The PDK used here is IHP SG13G2 with a modified .lib file: the timing, capacitance and power values were changed, while the .lef, .gds and wire RC files are unchanged. All results below are for the modified .lib, and differ from what the original PDK gives.

File: src/rtl/latch_pkg.sv
// Shared constants for the sample latch bank: mode encodings, default sizes and FSM states.
package latch_pkg;

  localparam int unsigned DEF_WIDTH    = 12;
  localparam int unsigned DEF_CHANNELS = 4;
  localparam int unsigned DEF_DIVW     = 16;

  localparam logic [1:0] MODE_SAMPLE = 2'd0;
  localparam logic [1:0] MODE_PEAK   = 2'd1;
  localparam logic [1:0] MODE_AVG    = 2'd2;

  typedef enum logic {StIdle, StRun} state_e;

endpackage

File: src/rtl/latch_lane.sv
// One channel of the latch bank: accumulates an interval's samples and
// loads the sample/peak/saturated-average result at interval end.
module latch_lane
  import latch_pkg::*;
#(
  parameter int unsigned WIDTH = DEF_WIDTH,
  parameter int unsigned DIVW  = DEF_DIVW,
  parameter int unsigned SHW   = $clog2(DIVW + 1)
) (
  input  logic             clock,
  input  logic             resetn,
  input  logic             active,
  input  logic             start,
  input  logic             last,
  input  logic [1:0]       mode,
  input  logic [SHW-1:0]   shift,
  input  logic [WIDTH-1:0] sample,
  output logic [WIDTH-1:0] result
);

  localparam int unsigned SUMW = WIDTH + DIVW;

  logic [SUMW-1:0]  acc_q, acc_d, sample_ext, scaled;
  logic [WIDTH-1:0] res_d;

  always_comb begin
    sample_ext = {{DIVW{1'b0}}, sample};
    acc_d      = sample_ext;
    if (!start) begin
      case (mode)
        MODE_SAMPLE: acc_d = sample_ext;
        MODE_PEAK:   acc_d = (acc_q > sample_ext) ? acc_q : sample_ext;
        MODE_AVG:    acc_d = acc_q + sample_ext;
        default:     acc_d = sample_ext;
      endcase
    end
    scaled = acc_d >> shift;
    res_d  = acc_d[WIDTH-1:0];
    // Average clamps to full scale when the shifted sum no longer fits
    if (mode == MODE_AVG) begin
      res_d = (|scaled[SUMW-1:WIDTH]) ? '1 : scaled[WIDTH-1:0];
    end
  end

  always_ff @(posedge clock or negedge resetn) begin
    if (!resetn) begin
      acc_q  <= '0;
      result <= '0;
    end else begin
      if (!active || last) begin
        acc_q <= '0;
      end else begin
        acc_q <= acc_d;
      end
      if (active && last) begin
        result <= res_d;
      end
    end
  end

endmodule

File: src/rtl/sample_latch_bank.sv
// Multi-channel sample latch: a shared interval counter drives per-channel
// lanes that publish one result per interval with a common Valid pulse.
module sample_latch_bank
  import latch_pkg::*;
#(
  parameter int unsigned WIDTH    = DEF_WIDTH,
  parameter int unsigned CHANNELS = DEF_CHANNELS,
  parameter int unsigned DIVW     = DEF_DIVW
) (
  input  logic                      clock,
  input  logic                      resetn,
  input  logic                      Enable,
  input  logic [1:0]                Mode,
  input  logic [DIVW-1:0]           Period,
  input  logic [$clog2(DIVW+1)-1:0] Shift,
  input  logic [CHANNELS*WIDTH-1:0] NumberIn,
  output logic [CHANNELS*WIDTH-1:0] NumberOut,
  output logic                      Valid
);

  localparam int unsigned SHW = $clog2(DIVW + 1);

  state_e          state_q;
  logic [DIVW-1:0] count_q, period_q, eff_period, last_count;
  logic [1:0]      mode_q, eff_mode;
  logic [SHW-1:0]  shift_q, eff_shift;
  logic            entering, last, start;

  // The first RUN cycle must already obey the live settings it is capturing
  always_comb begin
    entering   = Enable && (state_q == StIdle);
    eff_period = entering ? Period : period_q;
    eff_mode   = entering ? Mode : mode_q;
    eff_shift  = entering ? Shift : shift_q;
    last_count = (eff_period == '0) ? '0 : eff_period - DIVW'(1);
    last       = Enable && (count_q == last_count);
    start      = (count_q == '0);
  end

  always_ff @(posedge clock or negedge resetn) begin
    if (!resetn) begin
      state_q  <= StIdle;
      count_q  <= '0;
      period_q <= '0;
      mode_q   <= '0;
      shift_q  <= '0;
      Valid    <= 1'b0;
    end else if (!Enable) begin
      state_q <= StIdle;
      count_q <= '0;
      Valid   <= 1'b0;
    end else begin
      state_q <= StRun;
      Valid   <= last;
      count_q <= last ? '0 : count_q + DIVW'(1);
      if (entering || last) begin
        period_q <= Period;
        mode_q   <= Mode;
        shift_q  <= Shift;
      end
    end
  end

  for (genvar k = 0; k < CHANNELS; k++) begin : g_lane
    latch_lane #(
      .WIDTH (WIDTH),
      .DIVW  (DIVW),
      .SHW   (SHW)
    ) u_lane (
      .clock  (clock),
      .resetn (resetn),
      .active (Enable),
      .start  (start),
      .last   (last),
      .mode   (eff_mode),
      .shift  (eff_shift),
      .sample (NumberIn[k*WIDTH +: WIDTH]),
      .result (NumberOut[k*WIDTH +: WIDTH])
    );
  end

endmodule

File: config.mk
export PLATFORM = ihp-sg13g2
export DESIGN_NAME = sample_latch_bank
export DESIGN_NICKNAME = d
export VERILOG_FILES = /design/src/rtl/latch_pkg.sv /design/src/rtl/latch_lane.sv /design/src/rtl/sample_latch_bank.sv
export SDC_FILE = /design/constraint.sdc
export NUM_CORES = 1
export LEC_CHECK = 0
export BUFFER_PORTS_ARGS = -buffer_cell sg13g2_buf_2
export CORE_UTILIZATION = 65
export DETAILED_ROUTE_END_ITERATION = 8
export LIB_FILES = /design/modified/sg13g2_stdcell_typ_1p20V_25C.lib
export PLACE_DENSITY = 0.82
export SLEW_MARGIN = 20
export SYNTH_ARGS = -nofsm -noshare
export SYNTH_HDL_FRONTEND = slang
export SYNTH_SLANG_ARGS = --single-unit
File: constraint.sdc
create_clock -name clock -period 4.4 [get_ports clock]
set_input_delay 0.66 -clock clock [delete_from_list [all_inputs] [get_ports clock]]
set_output_delay 0.66 -clock clock [all_outputs]
set_load 0.005 [all_outputs]
File: ihp-sg13g2_excerpts/config.mk
# Excerpt of ihp-sg13g2/config.mk
# The design's config.mk overrides what is set with ?=.
export DONT_USE_CELLS += \
sg13g2_lgcp_1 \
sg13g2_sighold \
sg13g2_slgcp_1 \
sg13g2_dfrbp_2
export IO_PLACER_V ?= Metal2
export IO_PLACER_H ?= Metal3
export CORE_MARGIN ?= 17.5
export PLACE_DENSITY ?= 0.65
export MIN_ROUTING_LAYER    ?= Metal2
export MAX_ROUTING_LAYER    ?= Metal5
File: ihp-sg13g2_excerpts/tech.lef
# Excerpt of ihp-sg13g2/lef/sg13g2_tech.lef
LAYER Metal1
  TYPE ROUTING ;
  DIRECTION HORIZONTAL ;
  PITCH 0.42 ;
  WIDTH 0.16 ;
END Metal1
LAYER Metal2
  TYPE ROUTING ;
  DIRECTION VERTICAL ;
  PITCH 0.48 ;
  WIDTH 0.20 ;
END Metal2
LAYER Metal3
  TYPE ROUTING ;
  DIRECTION HORIZONTAL ;
  PITCH 0.42 ;
  WIDTH 0.20 ;
END Metal3
LAYER Metal4
  TYPE ROUTING ;
  DIRECTION VERTICAL ;
  PITCH 0.48 ;
  WIDTH 0.20 ;
END Metal4
LAYER Metal5
  TYPE ROUTING ;
  DIRECTION HORIZONTAL ;
  PITCH 0.42 ;
  WIDTH 0.20 ;
END Metal5
# Excerpt of ihp-sg13g2/lef/sg13g2_stdcell.lef
SITE CoreSite
  CLASS CORE ;
  SIZE 0.48 BY 3.78 ;
END CoreSite
File: ihp-sg13g2_excerpts/setRC.tcl
# Excerpt of ihp-sg13g2/setRC.tcl
# Resistance in kohm and capacitance in pF, per um of wire. Final timing uses extracted values instead.
set_layer_rc -layer Metal2 -resistance 2.53519E-03 -capacitance 1.69121E-04
set_layer_rc -layer Metal3 -resistance 1.54329E-03 -capacitance 1.82832E-04
set_layer_rc -layer Metal4 -resistance 6.31424E-04 -capacitance 1.66454E-04
set_layer_rc -layer Metal5 -resistance 6.84051E-04 -capacitance 8.57431E-05
set_wire_rc -signal -resistance 2.07259E-03 -capacitance 1.73072E-04
set_wire_rc -clock -resistance 2.48603E-03 -capacitance 1.44812E-04
File: ihp-sg13g2_excerpts/modified/cells.lib
/* modified .lib (not the original values) */
/* An excerpt, not the whole library; the values are the modified ones that the flow read. It holds,
   for a selection of cell families, the type with the most total area after synthesis of run 1.
   Some cells of the worst setup path after layout of run 1 are included. Some of that path's arcs
   have their delay table, with only the index points near the path's slews and loads. Of an arc's
   conditions, only those that set its delay on the path are kept. The other tables are samples, cut
   to their first index points. Other cells, attributes and tables are omitted. */
/* /design/modified/sg13g2_stdcell_typ_1p20V_25C.lib (modified) */
library (sg13g2_stdcell_typ_1p20V_25C) {
  delay_model : table_lookup;
  capacitive_load_unit (1,pf);
  leakage_power_unit : "1pW";
  time_unit : "1ns";
  voltage_unit : "1V";
  nom_voltage : 1.2;
  power_lut_template (POWER_7x7ds1) {
    variable_1 : input_transition_time;
    variable_2 : total_output_net_capacitance;
  }
  lu_table_template (TIMING_DELAY_7x7ds1) {
    variable_1 : input_net_transition;
    variable_2 : total_output_net_capacitance;
  }
  power_lut_template (passive_POWER_7x1ds1) {
    variable_1 : input_transition_time;
  }
  cell (sg13g2_a21oi_1) {
    area : 9.072;
    cell_leakage_power : 60.6728;
    pin (Y) {
      direction : "output";
      function : "!((A1*A2)+B1)";
      max_capacitance : 0.3;
      internal_power () {
        related_pin : "B1";
        rise_power (POWER_7x7ds1) {
          index_1 ("0.0186, 0.0966, 0.174");
          index_2 ("0.001, 0.0234");
          values ( \
            "0.00143311, 0.00171904", \
            "0.00139512, 0.00156001", \
            "0.00149353, 0.00151109" \
          );
        }
      }
    }
    pin (A1) {
      direction : "input";
      capacitance : 0.00268239;
    }
    pin (A2) {
      direction : "input";
      capacitance : 0.00271405;
    }
    pin (B1) {
      direction : "input";
      capacitance : 0.00256168;
    }
  }
  cell (sg13g2_a221oi_1) {
    area : 14.5152;
    pin (Y) {
      direction : "output";
      function : "!((A1*A2)+(B1*B2)+C1)";
      max_capacitance : 0.3;
      timing () {
        related_pin : "B1";
        timing_sense : negative_unate;
        timing_type : combinational;
        when : "(A1 * !A2 * B2 * !C1)";
        cell_rise (TIMING_DELAY_7x7ds1) {
          index_1 ("0.0966, 0.174, 0.3294");
          index_2 ("0.001, 0.0234");
          values ( \
            "0.117221, 0.312912", \
            "0.135923, 0.33784", \
            "0.16314, 0.386189" \
          );
        }
      }
    }
    pin (A1) {
      direction : "input";
      capacitance : 0.00264023;
    }
    pin (A2) {
      direction : "input";
      capacitance : 0.0026722;
    }
    pin (B1) {
      direction : "input";
      capacitance : 0.00260283;
    }
    pin (B2) {
      direction : "input";
      capacitance : 0.00268833;
    }
    pin (C1) {
      direction : "input";
      capacitance : 0.00254175;
    }
  }
  cell (sg13g2_and2_1) {
    area : 9.072;
    cell_leakage_power : 83.9421;
    pin (X) {
      direction : "output";
      function : "(A*B)";
      max_capacitance : 0.3;
      timing () {
        related_pin : "A";
        timing_sense : positive_unate;
        timing_type : combinational;
        cell_rise (TIMING_DELAY_7x7ds1) {
          index_1 ("0.0186, 0.0966");
          index_2 ("0.001, 0.0234");
          values ( \
            "0.0682864, 0.139134", \
            "0.101442, 0.173292" \
          );
        }
      }
    }
    pin (A) {
      direction : "input";
      capacitance : 0.00333075;
    }
    pin (B) {
      direction : "input";
      capacitance : 0.00332232;
    }
  }
  cell (sg13g2_buf_1) {
    area : 7.2576;
    cell_leakage_power : 75.0156;
    pin (X) {
      direction : "output";
      function : "A";
      max_capacitance : 0.3;
    }
    pin (A) {
      direction : "input";
      capacitance : 0.0027387;
    }
  }
  cell (sg13g2_buf_2) {
    area : 9.072;
    pin (X) {
      direction : "output";
      function : "A";
      max_capacitance : 0.6;
      timing () {
        related_pin : "A";
        timing_sense : positive_unate;
        timing_type : combinational;
        cell_rise (TIMING_DELAY_7x7ds1) {
          index_1 ("0.0186, 0.0966, 0.174, 0.3294, 0.6408");
          index_2 ("0.001, 0.0468, 0.078, 0.1296");
          values ( \
            "0.0756922, 0.170373, 0.229455, 0.326589", \
            "0.126236, 0.222376, 0.281394, 0.37846", \
            "0.15894, 0.257079, 0.316188, 0.413374", \
            "0.206269, 0.310118, 0.368264, 0.464885", \
            "0.271265, 0.388461, 0.445997, 0.541651" \
          );
        }
      }
    }
    pin (A) {
      direction : "input";
      capacitance : 0.0031693;
    }
  }
  cell (sg13g2_dfrbpq_1) {
    area : 48.9888;
    cell_leakage_power : 255.258;
    pin (Q) {
      direction : "output";
      function : "IQ";
      max_capacitance : 0.3;
      timing () {
        related_pin : "CLK";
        timing_sense : non_unate;
        timing_type : rising_edge;
        cell_fall (TIMING_DELAY_7x7ds1) {
          index_1 ("0.0186, 0.0966");
          index_2 ("0.0234, 0.039");
          values ( \
            "0.240486, 0.280291", \
            "0.283881, 0.323843" \
          );
        }
      }
    }
    pin (CLK) {
      direction : "input";
      capacitance : 0.00252041;
      internal_power () {
        rise_power (passive_POWER_7x1ds1) {
          index_1 ("0.0186, 0.0966, 0.174");
          values ( \
            "0.00751182, 0.00724914, 0.00726709" \
          );
        }
      }
    }
    pin (D) {
      direction : "input";
      capacitance : 0.00129185;
    }
    pin (RESET_B) {
      direction : "input";
      capacitance : 0.00462886;
    }
    ff (IQ,IQN) {
      clear : "RESET_B'";
      clocked_on : "CLK";
      next_state : "D";
    }
  }
  cell (sg13g2_inv_1) {
    area : 5.4432;
    cell_leakage_power : 36.5419;
    pin (Y) {
      direction : "output";
      function : "!(A)";
      max_capacitance : 0.3;
      timing () {
        related_pin : "A";
        timing_sense : negative_unate;
        timing_type : combinational;
        cell_rise (TIMING_DELAY_7x7ds1) {
          index_1 ("0.0186, 0.0966");
          index_2 ("0.001, 0.0234");
          values ( \
            "0.0265285, 0.109517", \
            "0.0513851, 0.164319" \
          );
        }
      }
    }
    pin (A) {
      direction : "input";
      capacitance : 0.00384238;
    }
  }
  cell (sg13g2_mux2_1) {
    area : 18.144;
    cell_leakage_power : 120.706;
    pin (X) {
      direction : "output";
      function : "(!S*A0)+(S*A1)";
      max_capacitance : 0.3;
      timing () {
        related_pin : "A0";
        timing_sense : positive_unate;
        timing_type : combinational;
        cell_rise (TIMING_DELAY_7x7ds1) {
          index_1 ("0.174, 0.3294");
          index_2 ("0.001, 0.0234, 0.039");
          values ( \
            "0.13787, 0.209294, 0.253661", \
            "0.172543, 0.245393, 0.289509" \
          );
        }
      }
    }
    pin (A0) {
      direction : "input";
      capacitance : 0.00308641;
    }
    pin (A1) {
      direction : "input";
      capacitance : 0.00320192;
    }
    pin (S) {
      direction : "input";
      capacitance : 0.00560584;
    }
  }
  cell (sg13g2_nand2_1) {
    area : 7.2576;
    cell_leakage_power : 71.4961;
    pin (Y) {
      direction : "output";
      function : "!(A*B)";
      max_capacitance : 0.3;
    }
    pin (A) {
      direction : "input";
      capacitance : 0.00337654;
    }
    pin (B) {
      direction : "input";
      capacitance : 0.0034844;
    }
  }
  cell (sg13g2_nand3_1) {
    area : 9.072;
    pin (Y) {
      direction : "output";
      function : "!(A*B*C)";
      max_capacitance : 0.3;
      timing () {
        related_pin : "C";
        timing_sense : negative_unate;
        timing_type : combinational;
        cell_fall (TIMING_DELAY_7x7ds1) {
          index_1 ("0.3294, 0.6408");
          index_2 ("0.001, 0.0234");
          values ( \
            "0.142969, 0.342698", \
            "0.178326, 0.429629" \
          );
        }
      }
    }
    pin (A) {
      direction : "input";
      capacitance : 0.00336933;
    }
    pin (B) {
      direction : "input";
      capacitance : 0.0035211;
    }
    pin (C) {
      direction : "input";
      capacitance : 0.00348563;
    }
  }
  cell (sg13g2_nor2_1) {
    area : 7.2576;
    cell_leakage_power : 42.291;
    pin (Y) {
      direction : "output";
      function : "!(A+B)";
      max_capacitance : 0.3;
      internal_power () {
        related_pin : "B";
        rise_power (POWER_7x7ds1) {
          index_1 ("0.0186, 0.0966");
          index_2 ("0.001, 0.0234, 0.039");
          values ( \
            "0.00173909, 0.00206437, 0.00206633", \
            "0.00167415, 0.00186717, 0.00189482" \
          );
        }
      }
    }
    pin (A) {
      direction : "input";
      capacitance : 0.00297987;
    }
    pin (B) {
      direction : "input";
      capacitance : 0.00286068;
    }
  }
  cell (sg13g2_nor4_1) {
    area : 10.8864;
    pin (Y) {
      direction : "output";
      function : "!(A+B+C+D)";
      max_capacitance : 0.3;
      timing () {
        related_pin : "A";
        timing_sense : negative_unate;
        timing_type : combinational;
        cell_rise (TIMING_DELAY_7x7ds1) {
          index_1 ("0.0966, 0.174");
          index_2 ("0.001, 0.0234, 0.039, 0.0648");
          values ( \
            "0.189156, 0.547622, 0.793957, 1.20058", \
            "0.211736, 0.573496, 0.820319, 1.2271" \
          );
        }
      }
    }
    pin (A) {
      direction : "input";
      capacitance : 0.00292701;
    }
    pin (B) {
      direction : "input";
      capacitance : 0.00294294;
    }
    pin (C) {
      direction : "input";
      capacitance : 0.00291288;
    }
    pin (D) {
      direction : "input";
      capacitance : 0.00277594;
    }
  }
  cell (sg13g2_o21ai_1) {
    area : 9.072;
    cell_leakage_power : 69.652;
    pin (Y) {
      direction : "output";
      function : "!((A1+A2)*B1)";
      max_capacitance : 0.3;
      timing () {
        related_pin : "A1";
        timing_sense : negative_unate;
        timing_type : combinational;
        cell_rise (TIMING_DELAY_7x7ds1) {
          index_1 ("0.174, 0.3294, 0.6408");
          index_2 ("0.001, 0.0234, 0.039");
          values ( \
            "0.133244, 0.332005, 0.458405", \
            "0.164011, 0.39139, 0.523096", \
            "0.207163, 0.490269, 0.638499" \
          );
        }
      }
    }
    pin (A1) {
      direction : "input";
      capacitance : 0.00296696;
    }
    pin (A2) {
      direction : "input";
      capacitance : 0.00293973;
    }
    pin (B1) {
      direction : "input";
      capacitance : 0.00282447;
    }
  }
  cell (sg13g2_or3_1) {
    area : 12.7008;
    cell_leakage_power : 93.8807;
    pin (X) {
      direction : "output";
      function : "(A+B+C)";
      max_capacitance : 0.3;
      timing () {
        related_pin : "A";
        timing_sense : positive_unate;
        timing_type : combinational;
        cell_rise (TIMING_DELAY_7x7ds1) {
          index_1 ("0.0186, 0.0966");
          index_2 ("0.001, 0.0234, 0.039");
          values ( \
            "0.0781132, 0.159958, 0.212847", \
            "0.127585, 0.209907, 0.262748" \
          );
        }
      }
    }
    pin (A) {
      direction : "input";
      capacitance : 0.00350221;
    }
    pin (B) {
      direction : "input";
      capacitance : 0.0034123;
    }
    pin (C) {
      direction : "input";
      capacitance : 0.00324416;
    }
  }
  cell (sg13g2_xnor2_1) {
    area : 14.5152;
    cell_leakage_power : 103.227;
    pin (Y) {
      direction : "output";
      function : "!(A^B)";
      max_capacitance : 0.3;
      timing () {
        related_pin : "A";
        timing_sense : non_unate;
        timing_type : combinational;
        cell_rise (TIMING_DELAY_7x7ds1) {
          index_1 ("0.0186, 0.0966, 0.174");
          index_2 ("0.001, 0.0234, 0.039");
          values ( \
            "0.0478686, 0.164045, 0.243185", \
            "0.0721053, 0.192353, 0.271814", \
            "0.0871615, 0.216803, 0.29695" \
          );
        }
      }
    }
    pin (A) {
      direction : "input";
      capacitance : 0.00500339;
    }
    pin (B) {
      direction : "input";
      capacitance : 0.0045286;
    }
  }
}
Results with the modified .lib:
# [Cells and area after synthesis of run 1, for the excerpt's cell types]
[synth_cell_usage] cell_type="dfrbpq_1" n=201 total_area_um2=9846.7
[synth_cell_usage] cell_type="nor2_1" n=431 total_area_um2=3128.0
[synth_cell_usage] cell_type="a21oi_1" n=281 total_area_um2=2549.2
[synth_cell_usage] cell_type="mux2_1" n=137 total_area_um2=2485.7
[synth_cell_usage] cell_type="o21ai_1" n=269 total_area_um2=2440.4
[synth_cell_usage] cell_type="a221oi_1" n=159 total_area_um2=2307.9
[synth_cell_usage] cell_type="buf_1" n=306 total_area_um2=2220.8
[synth_cell_usage] cell_type="nand2_1" n=303 total_area_um2=2199.1
[synth_cell_usage] cell_type="xnor2_1" n=122 total_area_um2=1770.9
[synth_cell_usage] cell_type="buf_2" n=142 total_area_um2=1288.2
[synth_cell_usage] cell_type="nand3_1" n=119 total_area_um2=1079.6
[synth_cell_usage] cell_type="and2_1" n=100 total_area_um2=907.2
[synth_cell_usage] cell_type="inv_1" n=126 total_area_um2=685.8
[synth_cell_usage] cell_type="nor4_1" n=54 total_area_um2=587.9
[synth_cell_usage] cell_type="or3_1" n=30 total_area_um2=381.0
[synth_cell_usage] cell_type="types not in the excerpt (20)" n=794 total_area_um2=9494.8
[synth_cell_usage] cell_type="all cells" n=3574 total_area_um2=43373.3

# [Cell delays on the worst setup path of the routed design of run 1]
# With extracted wires. A load is pins plus wire; the timer also models wire resistance, so a delay can differ from the table's value at that load.
[layout_launch] path_kind="reg-to-reg" launch_clock_arrival_ns=0.4631
[layout_arcs] cell_type="dfrbpq_1" pins="CLK->Q" edges="rise->fall" wire_delay_in_ns=0.0000 in_slew_ns=0.0367 fanout=4 load_pF=0.0266 cell_delay_ns=0.2584 t_out_ns=0.7215
[layout_arcs] cell_type="nor4_1" pins="A->Y" edges="fall->rise" wire_delay_in_ns=0.0005 in_slew_ns=0.1004 fanout=3 load_pF=0.0248 cell_delay_ns=0.5702 t_out_ns=1.2922
[layout_arcs] cell_type="nand3_1" pins="C->Y" edges="rise->fall" wire_delay_in_ns=0.0008 in_slew_ns=0.6092 fanout=3 load_pF=0.0182 cell_delay_ns=0.3630 t_out_ns=1.6561
[layout_arcs] cell_type="o21ai_1" pins="A1->Y" edges="fall->rise" wire_delay_in_ns=0.0002 in_slew_ns=0.2694 fanout=2 load_pF=0.0271 cell_delay_ns=0.3990 t_out_ns=2.0553
[layout_arcs] cell_type="buf_2" pins="A->X" edges="rise->rise" wire_delay_in_ns=0.0012 in_slew_ns=0.3805 fanout=8 load_pF=0.0449 cell_delay_ns=0.3182 t_out_ns=2.3746
[layout_arcs] cell_type="buf_2" pins="A->X" edges="rise->rise" wire_delay_in_ns=0.0006 in_slew_ns=0.1437 fanout=7 load_pF=0.0422 cell_delay_ns=0.2326 t_out_ns=2.6078
[layout_arcs] cell_type="buf_2" pins="A->X" edges="rise->rise" wire_delay_in_ns=0.0007 in_slew_ns=0.1301 fanout=8 load_pF=0.0570 cell_delay_ns=0.2555 t_out_ns=2.8640
[layout_arcs] cell_type="buf_1" pins="A->X" edges="rise->rise" wire_delay_in_ns=0.0026 in_slew_ns=0.1664 fanout=2 load_pF=0.0090 cell_delay_ns=0.1694 t_out_ns=3.0360
[layout_arcs] cell_type="a21oi_1" pins="B1->Y" edges="rise->fall" wire_delay_in_ns=0.0001 in_slew_ns=0.0664 fanout=1 load_pF=0.0069 cell_delay_ns=0.0510 t_out_ns=3.0871
[layout_arcs] cell_type="o21ai_1" pins="A2->Y" edges="fall->rise" wire_delay_in_ns=0.0001 in_slew_ns=0.0765 fanout=7 load_pF=0.0457 cell_delay_ns=0.4633 t_out_ns=3.5505
[layout_arcs] cell_type="a22oi_1" pins="A1->Y" edges="rise->fall" wire_delay_in_ns=0.0013 in_slew_ns=0.5475 fanout=1 load_pF=0.0041 cell_delay_ns=0.1725 t_out_ns=3.7242
[layout_arcs] cell_type="a221oi_1" pins="B1->Y" edges="fall->rise" wire_delay_in_ns=0.0000 in_slew_ns=0.1256 fanout=2 load_pF=0.0114 cell_delay_ns=0.2161 t_out_ns=3.9404
[layout_arcs] cell_type="mux2_1" pins="A0->X" edges="rise->rise" wire_delay_in_ns=0.0001 in_slew_ns=0.2019 fanout=2 load_pF=0.0141 cell_delay_ns=0.1860 t_out_ns=4.1264
[layout_arcs] cell_type="a21o_1" pins="A2->X" edges="rise->rise" wire_delay_in_ns=0.0000 in_slew_ns=0.0730 fanout=1 load_pF=0.0057 cell_delay_ns=0.1178 t_out_ns=4.2443
[layout_arcs] cell_type="a22oi_1" pins="B1->Y" edges="rise->fall" wire_delay_in_ns=0.0000 in_slew_ns=0.0403 fanout=1 load_pF=0.0112 cell_delay_ns=0.0868 t_out_ns=4.3311
[layout_arcs] cell_type="a221oi_1" pins="B1->Y" edges="fall->rise" wire_delay_in_ns=0.0002 in_slew_ns=0.1706 fanout=1 load_pF=0.0043 cell_delay_ns=0.1646 t_out_ns=4.4960
[layout_capture] t_arrival_ns=4.4960 required_time_ns=4.7057 slack_ns=0.2097

Results with the modified .lib:
==> run_summary.xml, run 1 <==
<?xml version="1.0" encoding="UTF-8"?>
<metrics>
  <group name="finish">
    <metric name="drive_above_1_share" unit="%">6.18</metric>
    <metric name="layout_common_cells" unit="">nor2_1, buf_1, nand2_1, a21oi_1, o21ai_1</metric>
    <metric name="final_core_util" unit="%">69.5</metric>
    <metric name="layout.cells.non_filler" unit="">3690</metric>
    <metric name="final_common_cell" unit="">nor2_1</metric>
    <metric name="layout-area-overhead-vs-synth" unit="%">4.61</metric>
    <metric name="fillerInstances" unit="">3358</metric>
    <metric name="antenna-diode-count" unit="">0</metric>
    <metric name="nets" unit="">3762</metric>
  </group>
  <group name="floorplanning">
    <metric name="fp.dieArea" unit="um^2">86000</metric>
    <metric name="die_x" unit="um">293</metric>
    <metric name="die_h" unit="um">293</metric>
    <metric name="placement_rows" unit="">67</metric>
    <metric name="well_tap_count" unit="">0</metric>
    <metric name="floorplan.io_pins" unit="">123</metric>
    <metric name="start_util" unit="%">66.4</metric>
    <metric name="floorplan.core_area" unit="um^2">65300</metric>
  </group>
  <group name="worst_setup_path">
    <metric name="endpoint_kind" unit="">flop</metric>
    <metric name="timing.critical_path.from_type" unit="">flop</metric>
    <metric name="crit_arrival" unit="ns">4.50</metric>
    <metric name="r2r_cells" unit="">15</metric>
    <metric name="critical_path_class" unit="">flop to flop</metric>
    <metric name="worst-path-max-fanout" unit="">8</metric>
    <metric name="timing.critical_path.required" unit="ns">4.71</metric>
  </group>
  <group name="place">
    <metric name="port-buffer-count" unit="">122</metric>
    <metric name="place_inst" unit="">3655</metric>
    <metric name="hpwlAfterDp" unit="um">95400</metric>
    <metric name="gp_routability_congestion" unit="">0.584</metric>
  </group>
  <group name="timing">
    <metric name="fmaxAchievable" unit="MHz">239</metric>
    <metric name="timing_hold_violations_final" unit="">0</metric>
    <metric name="max_slew.worst_pin.slew" unit="ns">0.744</metric>
    <metric name="fin_crit" unit="ns">4.19</metric>
    <metric name="drv_fanout" unit="">0</metric>
    <metric name="clock_skew" unit="ns">0.0169</metric>
    <metric name="min_period_over_period" unit="%">95.2</metric>
    <metric name="timing.max_slew.rel_slack" unit="%">70.3</metric>
    <metric name="setup_viol" unit="">0</metric>
    <metric name="totalNegativeSetupSlack" unit="ns">0</metric>
    <metric name="grt_setup_unrepaired" unit="">no</metric>
    <metric name="slew_violations" unit="">0</metric>
  </group>
  <group name="global_route">
    <metric name="via_count_of_the_first_global_routing_pass" unit="">26100</metric>
    <metric name="gr-total-overflow" unit="">0</metric>
    <metric name="gr-usage-all-layers" unit="%">17.3</metric>
    <metric name="grt_start_max_net_pins" unit="">9</metric>
    <metric name="antenna_found_initial" unit="">0</metric>
    <metric name="first_pass_grt_wire_length" unit="um">179000</metric>
  </group>
  <group name="min_path">
    <metric name="hold-path-cell-count" unit="">1</metric>
    <metric name="hp-class" unit="">flop to flop</metric>
  </group>
  <group name="flow_run">
    <metric name="maxCapViolations" unit="">0</metric>
  </group>
  <group name="drt">
    <metric name="count_of_antenna_violating_nets_left_after_detailed_routing" unit="">0</metric>
    <metric name="wl_metal3" unit="um">53800</metric>
    <metric name="wl_per_cell" unit="um">31.7</metric>
    <metric name="drc" unit="">0</metric>
    <metric name="drt-vias-per-instance" unit="">7.56</metric>
    <metric name="drt_iter0_drc" unit="">3127</metric>
    <metric name="detailroute.via_count" unit="">27900</metric>
    <metric name="detail_route.first_pass.iterations" unit="">5</metric>
    <metric name="metal4_wirelength" unit="um">12800</metric>
    <metric name="metal2_wire_length" unit="um">49000</metric>
    <metric name="wirelength" unit="um">117000</metric>
  </group>
  <group name="cts">
    <metric name="cts_resized" unit="">0</metric>
    <metric name="cts_h_tree_depth" unit="">2</metric>
    <metric name="cts_made_buffers" unit="">31</metric>
    <metric name="post_cts_hold_fix_bufs" unit="">0</metric>
    <metric name="worstSkewPairLatency" unit="ns">0.48</metric>
    <metric name="post-cts-setup-buffers" unit="">0</metric>
    <metric name="clock_tree.buffer_depth" unit="">3</metric>
    <metric name="tritoncts" unit="">done</metric>
    <metric name="clkSinkCount" unit="">201</metric>
    <metric name="worst_setup_hold_path_clk_slew" unit="ns">0.04</metric>
    <metric name="clockRootBuffer" unit="">buf_8</metric>
  </group>
  <group name="logic_synthesis">
    <metric name="synth.distinct_cells" unit="">35</metric>
    <metric name="synth-seq-area-share" unit="%">22.7</metric>
    <metric name="synth.cell_area" unit="um^2">43400</metric>
    <metric name="flip_flop_and_latch_count_after_synthesis" unit="">201</metric>
    <metric name="ys_warn_count" unit="">1</metric>
    <metric name="synth_nets" unit="">3648</metric>
    <metric name="synth.avg_cell_area" unit="um^2">12.1</metric>
    <metric name="synthesis.instances" unit="">3574</metric>
  </group>
  <group name="power">
    <metric name="power_per_cell_area" unit="nW/um^2">112</metric>
    <metric name="worst_voltage_drop_across_the_vdd_grid" unit="mV">2.19</metric>
    <metric name="totalPowerFinal" unit="mW">5.08</metric>
    <metric name="leakagePower" unit="nW">878</metric>
  </group>
  <group name="status">
    <metric name="outcome" unit="">complete, no violations</metric>
  </group>
</metrics>
==> routing by layer <==
metal | track usage, % | vias up | share of wire (%)
Metal4 | 2.22 | 120 | 11
Metal3 | 28.4 | 2038 | 46
Metal1 | - | 12800 | -
Metal5 | 0.290 | - | 1.0
Metal2 | 39.3 | 12900 | 42
==> worst paths after layout <==
kind,end,slack [ns],from
max,g_lane[1].u_lane.result[9]$_DFFE_PN0P_,0.21,count_q[10]$_DFF_PN0_
min,period_q[10]$_DFFE_PN0P_,0.36,period_q[10]$_DFFE_PN0P_
max reg2reg,g_lane[1].u_lane.result[9]$_DFFE_PN0P_,0.21,count_q[10]$_DFF_PN0_
min reg2reg,period_q[10]$_DFFE_PN0P_,0.36,period_q[10]$_DFFE_PN0P_
max in group asynchronous,g_lane[0].u_lane.result[4]$_DFFE_PN0P_,2.47,resetn
min in group asynchronous,g_lane[1].u_lane.result[10]$_DFFE_PN0P_,0.65,resetn
==> state kept, by name (all words and copies together), names as in the netlist <==
signal / flops
mode_q: 2
state_q: 1
count_q: 16
g_lane.u_lane.result: 48
Valid: 1
shift_q: 5
period_q: 16
g_lane.u_lane.acc_q: 112
==> logic make-up (layout without fill, tap and decap cells) <==
family	count (synthesis)	in the layout	share of synthesized area, %
simple gates	1534	1534	31.3
compound gates	890	890	21.7
buf+inv	610	726	11.0
flops	201	201	22.7
xor+xnor	188	188	6.29
mux	151	151	6.96
==> worst max-delay path, cell delays in order, from the launching register on <==
cell and delay, ns:
dfrbpq_1 0.26, nor4_1 0.57, nand3_1 0.36, o21ai_1 0.40, buf_2 0.32, buf_2 0.23
buf_2 0.26, buf_1 0.17, a21oi_1 0.05, o21ai_1 0.46, a22oi_1 0.17, a221oi_1 0.22
mux2_1 0.19, a21o_1 0.12, a22oi_1 0.09, a221oi_1 0.16
==> Yosys cell counts <==
| library cell | count | share of area, % |
|---|---|---|
| nor2_1 | 431 | 7.2 |
| nand3b_1 | 23 | 0.67 |
| or4_1 | 11 | 0.37 |
| nor3_2 | 5 | 0.19 |
| and2_1 | 100 | 2.1 |
| buf_8 | 5 | 0.27 |
| or2_1 | 37 | 0.77 |
| nor3_1 | 110 | 2.3 |
| buf_4 | 31 | 1.0 |
| o21ai_1 | 269 | 5.6 |
| nand3_1 | 119 | 2.5 |
| nand4_1 | 77 | 1.9 |
| and3_1 | 35 | 1.0 |
| mux4_1 | 14 | 1.2 |
| nand2b_1 | 86 | 1.8 |
| nor4_2 | 8 | 0.40 |
| xnor2_1 | 122 | 4.1 |
| nor2b_2 | 1 | 0.029 |
| a21oi_1 | 281 | 5.9 |
| buf_2 | 142 | 3.0 |
| xor2_1 | 66 | 2.2 |
| nand2_1 | 303 | 5.1 |
| a21o_2 | 1 | 0.033 |
| inv_1 | 126 | 1.6 |
| a21o_1 | 86 | 2.5 |
| and4_1 | 44 | 1.5 |
| or3_1 | 30 | 0.88 |
| a221oi_1 | 159 | 5.3 |
| a22oi_1 | 94 | 2.4 |
| nor2_2 | 5 | 0.13 |
| nor2b_1 | 55 | 1.2 |
| mux2_1 | 137 | 5.7 |
| buf_1 | 306 | 5.1 |
| nor4_1 | 54 | 1.4 |
| dfrbpq_1 | 201 | 23 |
==> final cells by class <==
| class | instances | area [um^2] | area share, % |
|---|---|---|---|
| Clock buffer | 34 | 1400 | 3.08 |
| Clock inverter | 1 | 10.9 | 0.0240 |
| Inverter | 126 | 686 | 1.51 |
| Multi-Input combinational cell | 2763 | 28800 | 63.4 |
| Sequential cell | 201 | 9850 | 21.7 |
| Timing Repair Buffer | 565 | 4670 | 10.3 |
==> power breakdown <==
part	total (mW)	switching, mW	internal [mW]
registers	1.82	0.0765	1.75
logic	2.01	1.43	0.580
clock network	1.25	0.595	0.657
==> per-stage QoR <==
stage	worst slack [ns]	hold slack, ns	area, um^2
global placement	0.141	0.347	44000
floorplan	0.587	0.314	43400
CTS	0.341	0.361	45400
finish	0.210	0.358	45400
detailed placement	0.0161	0.346	44000
global route	0.0457	0.367	45400
Note: power is estimated with default switching activity, not from simulation.
==> inputs of run 2 (changes only) <==
Settings changed: SYNTH_HIERARCHICAL set to 1, TNS_END_PERCENT set to 5.
Results with the modified .lib:
==> run_summary.xml, run 2 <==
<?xml version="1.0" encoding="UTF-8"?>
<metrics>
  <group name="status">
    <metric name="outcome" unit="">complete, no violations</metric>
  </group>
  <group name="logic_synthesis">
    <metric name="synth.cell_area" unit="um^2">48900</metric>
    <metric name="yosys.cell_count.top_type" unit="">nor2_1</metric>
    <metric name="netlist_top_cells_count" unit="">nor2_1, o21ai_1, nand2_1</metric>
    <metric name="synth-seq-area-share" unit="%">20.1</metric>
    <metric name="flip_flop_and_latch_count_after_synthesis" unit="">201</metric>
    <metric name="synth_largest_type_area_fraction" unit="%">20.1</metric>
    <metric name="synth.distinct_cells" unit="">45</metric>
    <metric name="ys_warn_count" unit="">7</metric>
    <metric name="synth.avg_cell_area" unit="um^2">12.4</metric>
    <metric name="ys_top_cells_by_area" unit="">dfrbpq_1, nor2_1, o21ai_1, nand2_1, a221oi_1</metric>
    <metric name="synthesis.instances" unit="">3960</metric>
    <metric name="synth-main-ff-cell" unit="">dfrbpq_1</metric>
    <metric name="synth_nets" unit="">4034</metric>
    <metric name="synth_top_cell_by_area" unit="">dfrbpq_1</metric>
  </group>
  <group name="timing">
    <metric name="slew_violations" unit="">0</metric>
    <metric name="min_period_over_period" unit="%">97.7</metric>
    <metric name="timing.max_slew.rel_slack" unit="%">72.3</metric>
    <metric name="fin_crit" unit="ns">4.30</metric>
    <metric name="max_slew.worst_pin.slew" unit="ns">0.695</metric>
    <metric name="timing_hold_violations_final" unit="">0</metric>
    <metric name="clock_skew" unit="ns">0.0224</metric>
    <metric name="drv_fanout" unit="">0</metric>
    <metric name="fmaxAchievable" unit="MHz">233</metric>
    <metric name="grt_setup_unrepaired" unit="">yes</metric>
    <metric name="setup_viol" unit="">0</metric>
  </group>
  <group name="cts">
    <metric name="tritoncts" unit="">done</metric>
    <metric name="worstSkewPairLatency" unit="ns">0.48</metric>
    <metric name="clkSinkCount" unit="">201</metric>
    <metric name="cts_resized" unit="">0</metric>
    <metric name="cts_h_tree_depth" unit="">2</metric>
    <metric name="post_cts_hold_fix_bufs" unit="">0</metric>
    <metric name="worst_setup_hold_path_clk_slew" unit="ns">0.04</metric>
    <metric name="cts_made_buffers" unit="">31</metric>
    <metric name="post-cts-setup-buffers" unit="">0</metric>
    <metric name="clockRootBuffer" unit="">buf_8</metric>
    <metric name="clock_tree.buffer_depth" unit="">3</metric>
  </group>
  <group name="min_path">
    <metric name="hp-class" unit="">flop to flop</metric>
    <metric name="hold_start" unit="">g_lane[1].u_lane/result[7]$_DFFE_PN0P_</metric>
  </group>
  <group name="power">
    <metric name="power_frac_seq" unit="%">34.3</metric>
    <metric name="internal-power" unit="mW">3.11</metric>
    <metric name="power_per_cell_area" unit="nW/um^2">111</metric>
    <metric name="leakagePower" unit="nW">1060</metric>
    <metric name="worst_voltage_drop_across_the_vdd_grid" unit="mV">4.76</metric>
    <metric name="power.net_switching" unit="mW">2.37</metric>
    <metric name="pwr-share-comb" unit="%">42.6</metric>
    <metric name="clock_power_share" unit="%">23.0</metric>
    <metric name="totalPowerFinal" unit="mW">5.48</metric>
    <metric name="p_sw_share" unit="%">43.3</metric>
  </group>
  <group name="finish">
    <metric name="layout-area-overhead-vs-synth" unit="%">1.24</metric>
    <metric name="layout.cells.non_filler" unit="">4156</metric>
    <metric name="antenna-diode-count" unit="">0</metric>
    <metric name="layout_common_cells" unit="">nor2_1, buf_1, o21ai_1, nand2_1, a21oi_1</metric>
    <metric name="drive_above_1_share" unit="%">7.17</metric>
    <metric name="largest_register_ffs" unit="">112</metric>
    <metric name="final_core_util" unit="%">66.4</metric>
    <metric name="nets" unit="">4228</metric>
    <metric name="final_common_cell" unit="">nor2_1</metric>
    <metric name="largest_register" unit="">g_lane.u_lane/acc_q</metric>
    <metric name="biggest_regs" unit="">g_lane.u_lane/acc_q (112), g_lane.u_lane/result (48)</metric>
  </group>
  <group name="drt">
    <metric name="drc" unit="">0</metric>
    <metric name="drt-vias-per-instance" unit="">7.48</metric>
    <metric name="count_of_antenna_violating_nets_left_after_detailed_routing" unit="">0</metric>
    <metric name="wirelength" unit="um">119000</metric>
    <metric name="detailroute.via_count" unit="">31100</metric>
    <metric name="wl_per_cell" unit="um">28.7</metric>
    <metric name="drt_iter0_drc" unit="">3211</metric>
    <metric name="detail_route.first_pass.iterations" unit="">5</metric>
  </group>
  <group name="global_route">
    <metric name="first_pass_grt_wire_length" unit="um">185000</metric>
    <metric name="via_count_of_the_first_global_routing_pass" unit="">28700</metric>
    <metric name="grt_start_max_net_pins" unit="">9</metric>
    <metric name="gr-usage-all-layers" unit="%">15.7</metric>
    <metric name="antenna_found_initial" unit="">0</metric>
    <metric name="gr-total-overflow" unit="">0</metric>
  </group>
  <group name="worst_setup_path">
    <metric name="critical_path_class" unit="">flop to flop</metric>
    <metric name="timing.critical_path.required" unit="ns">4.71</metric>
    <metric name="cp-startpoint" unit="">count_q[6]$_DFF_PN0_</metric>
    <metric name="endpoint_kind" unit="">flop</metric>
    <metric name="crit_arrival" unit="ns">4.61</metric>
    <metric name="timing.critical_path.from_type" unit="">flop</metric>
    <metric name="worst-path-max-fanout" unit="">7</metric>
    <metric name="regToRegSetupSlack" unit="ns">0.1</metric>
    <metric name="regToRegStartpoint" unit="">count_q[6]$_DFF_PN0_</metric>
  </group>
  <group name="floorplanning">
    <metric name="fp.dieArea" unit="um^2">95700</metric>
    <metric name="start_util" unit="%">65.6</metric>
    <metric name="placement_rows" unit="">72</metric>
    <metric name="die_h" unit="um">309</metric>
    <metric name="floorplan.core_area" unit="um^2">74600</metric>
    <metric name="well_tap_count" unit="">0</metric>
    <metric name="die_x" unit="um">309</metric>
    <metric name="floorplan.io_pins" unit="">123</metric>
  </group>
  <group name="place">
    <metric name="place_inst" unit="">4119</metric>
    <metric name="port-buffer-count" unit="">122</metric>
    <metric name="hpwlAfterDp" unit="um">96200</metric>
    <metric name="gp_routability_congestion" unit="">0.586</metric>
  </group>
  <group name="flow_run">
    <metric name="maxCapViolations" unit="">0</metric>
  </group>
</metrics>
run 2: changes by cell type in the layout (fill, tap and decap cells not counted), sizes merged, moves of 35 or more:
cell	delta
nor2	+130
o21ai	+117
nand3	+54
or4	+46
a22oi	+45
a21oi	-40
nand4	+35
run 2: area by class of cell:
class	instances	area (um^2)
clock buffer	34	1400
clock inverter	1	10.9
fill	4062	25000
inverter	147	807
multi-input combinational	3219	33100
sequential	201	9850
timing repair buffer	554	4430
run 2: stage by stage:
step                      setup WS, ns  instance area [um^2]  TNS (ns)  hold WS (ns)
after floorplan                  0.502                 48900         0         0.322
after global placement         0.00739                 48100         0         0.343
after detailed placement       -0.0449                 48100    -0.336         0.347
after CTS                        0.123                 49500         0         0.360
after global routing            -0.185                 49600     -1.95         0.354
final                           0.0993                 49600         0         0.352
run 2: kinds of logic (layout without fill, tap and decap cells):
kind of cell / Yosys count / count (layout) / share of synthesized area [%]
AO/OA/AOI/OAI: 993 / 993 / 21.2
XOR/XNOR: 156 / 156 / 4.63
AND/OR/NAND/NOR: 1936 / 1936 / 36.2
multiplexers: 134 / 134 / 5.51
buffers and inverters: 540 / 736 / 12.3
flip-flops: 201 / 201 / 20.1
run 2: critical path, stage by stage, from the launching register on:
cell and delay, ns:
dfrbpq_1 0.26, or4_1 0.27, nor4_1 0.28, nand3_1 0.17, nor4_1 0.25, buf_2 0.33, buf_2 0.26, inv_1 0.10
o21ai_1 0.25, nor2_2 0.27, and2_1 0.13, a221oi_1 0.22, nand4_1 0.17, o21ai_1 0.09, nand4_1 0.22, or4_1 0.30
o21ai_1 0.25, buf_2 0.24, a221oi_1 0.08
run 2: power by group through the flow:
stage,clock network (mW),registers (mW),logic (mW)
6_report,1.26,1.88,2.34
2_1_floorplan,0,1.83,1.72
5_1_grt,1.33,1.89,2.54
3_3_place_gp,0,1.90,2.21
3_5_place_dp,0,1.90,2.23
4_1_cts,1.26,1.88,2.25
run 2: metal layers:
layer	wire [um]	track usage, %	up-vias
Metal5	278	0.0253	-
Metal1	-	-	14700
Metal4	11300	0.941	54
Metal2	54000	37.6	14500
Metal3	53700	25.2	1847
run 2: path summary, 6_finish.rpt:
check                                                         end  cells past startpoint
max in group asynchronous  g_lane[0].u_lane/result[6]$_DFFE_PN0P_                      5
min in group asynchronous                    count_q[6]$_DFF_PN0_                      1
hold reg to reg            g_lane[1].u_lane/result[7]$_DFFE_PN0P_                      2
setup reg to reg           g_lane[0].u_lane/result[1]$_DFFE_PN0P_                     18
setup / recovery           g_lane[0].u_lane/result[1]$_DFFE_PN0P_                     18
hold / removal             g_lane[1].u_lane/result[7]$_DFFE_PN0P_                      2
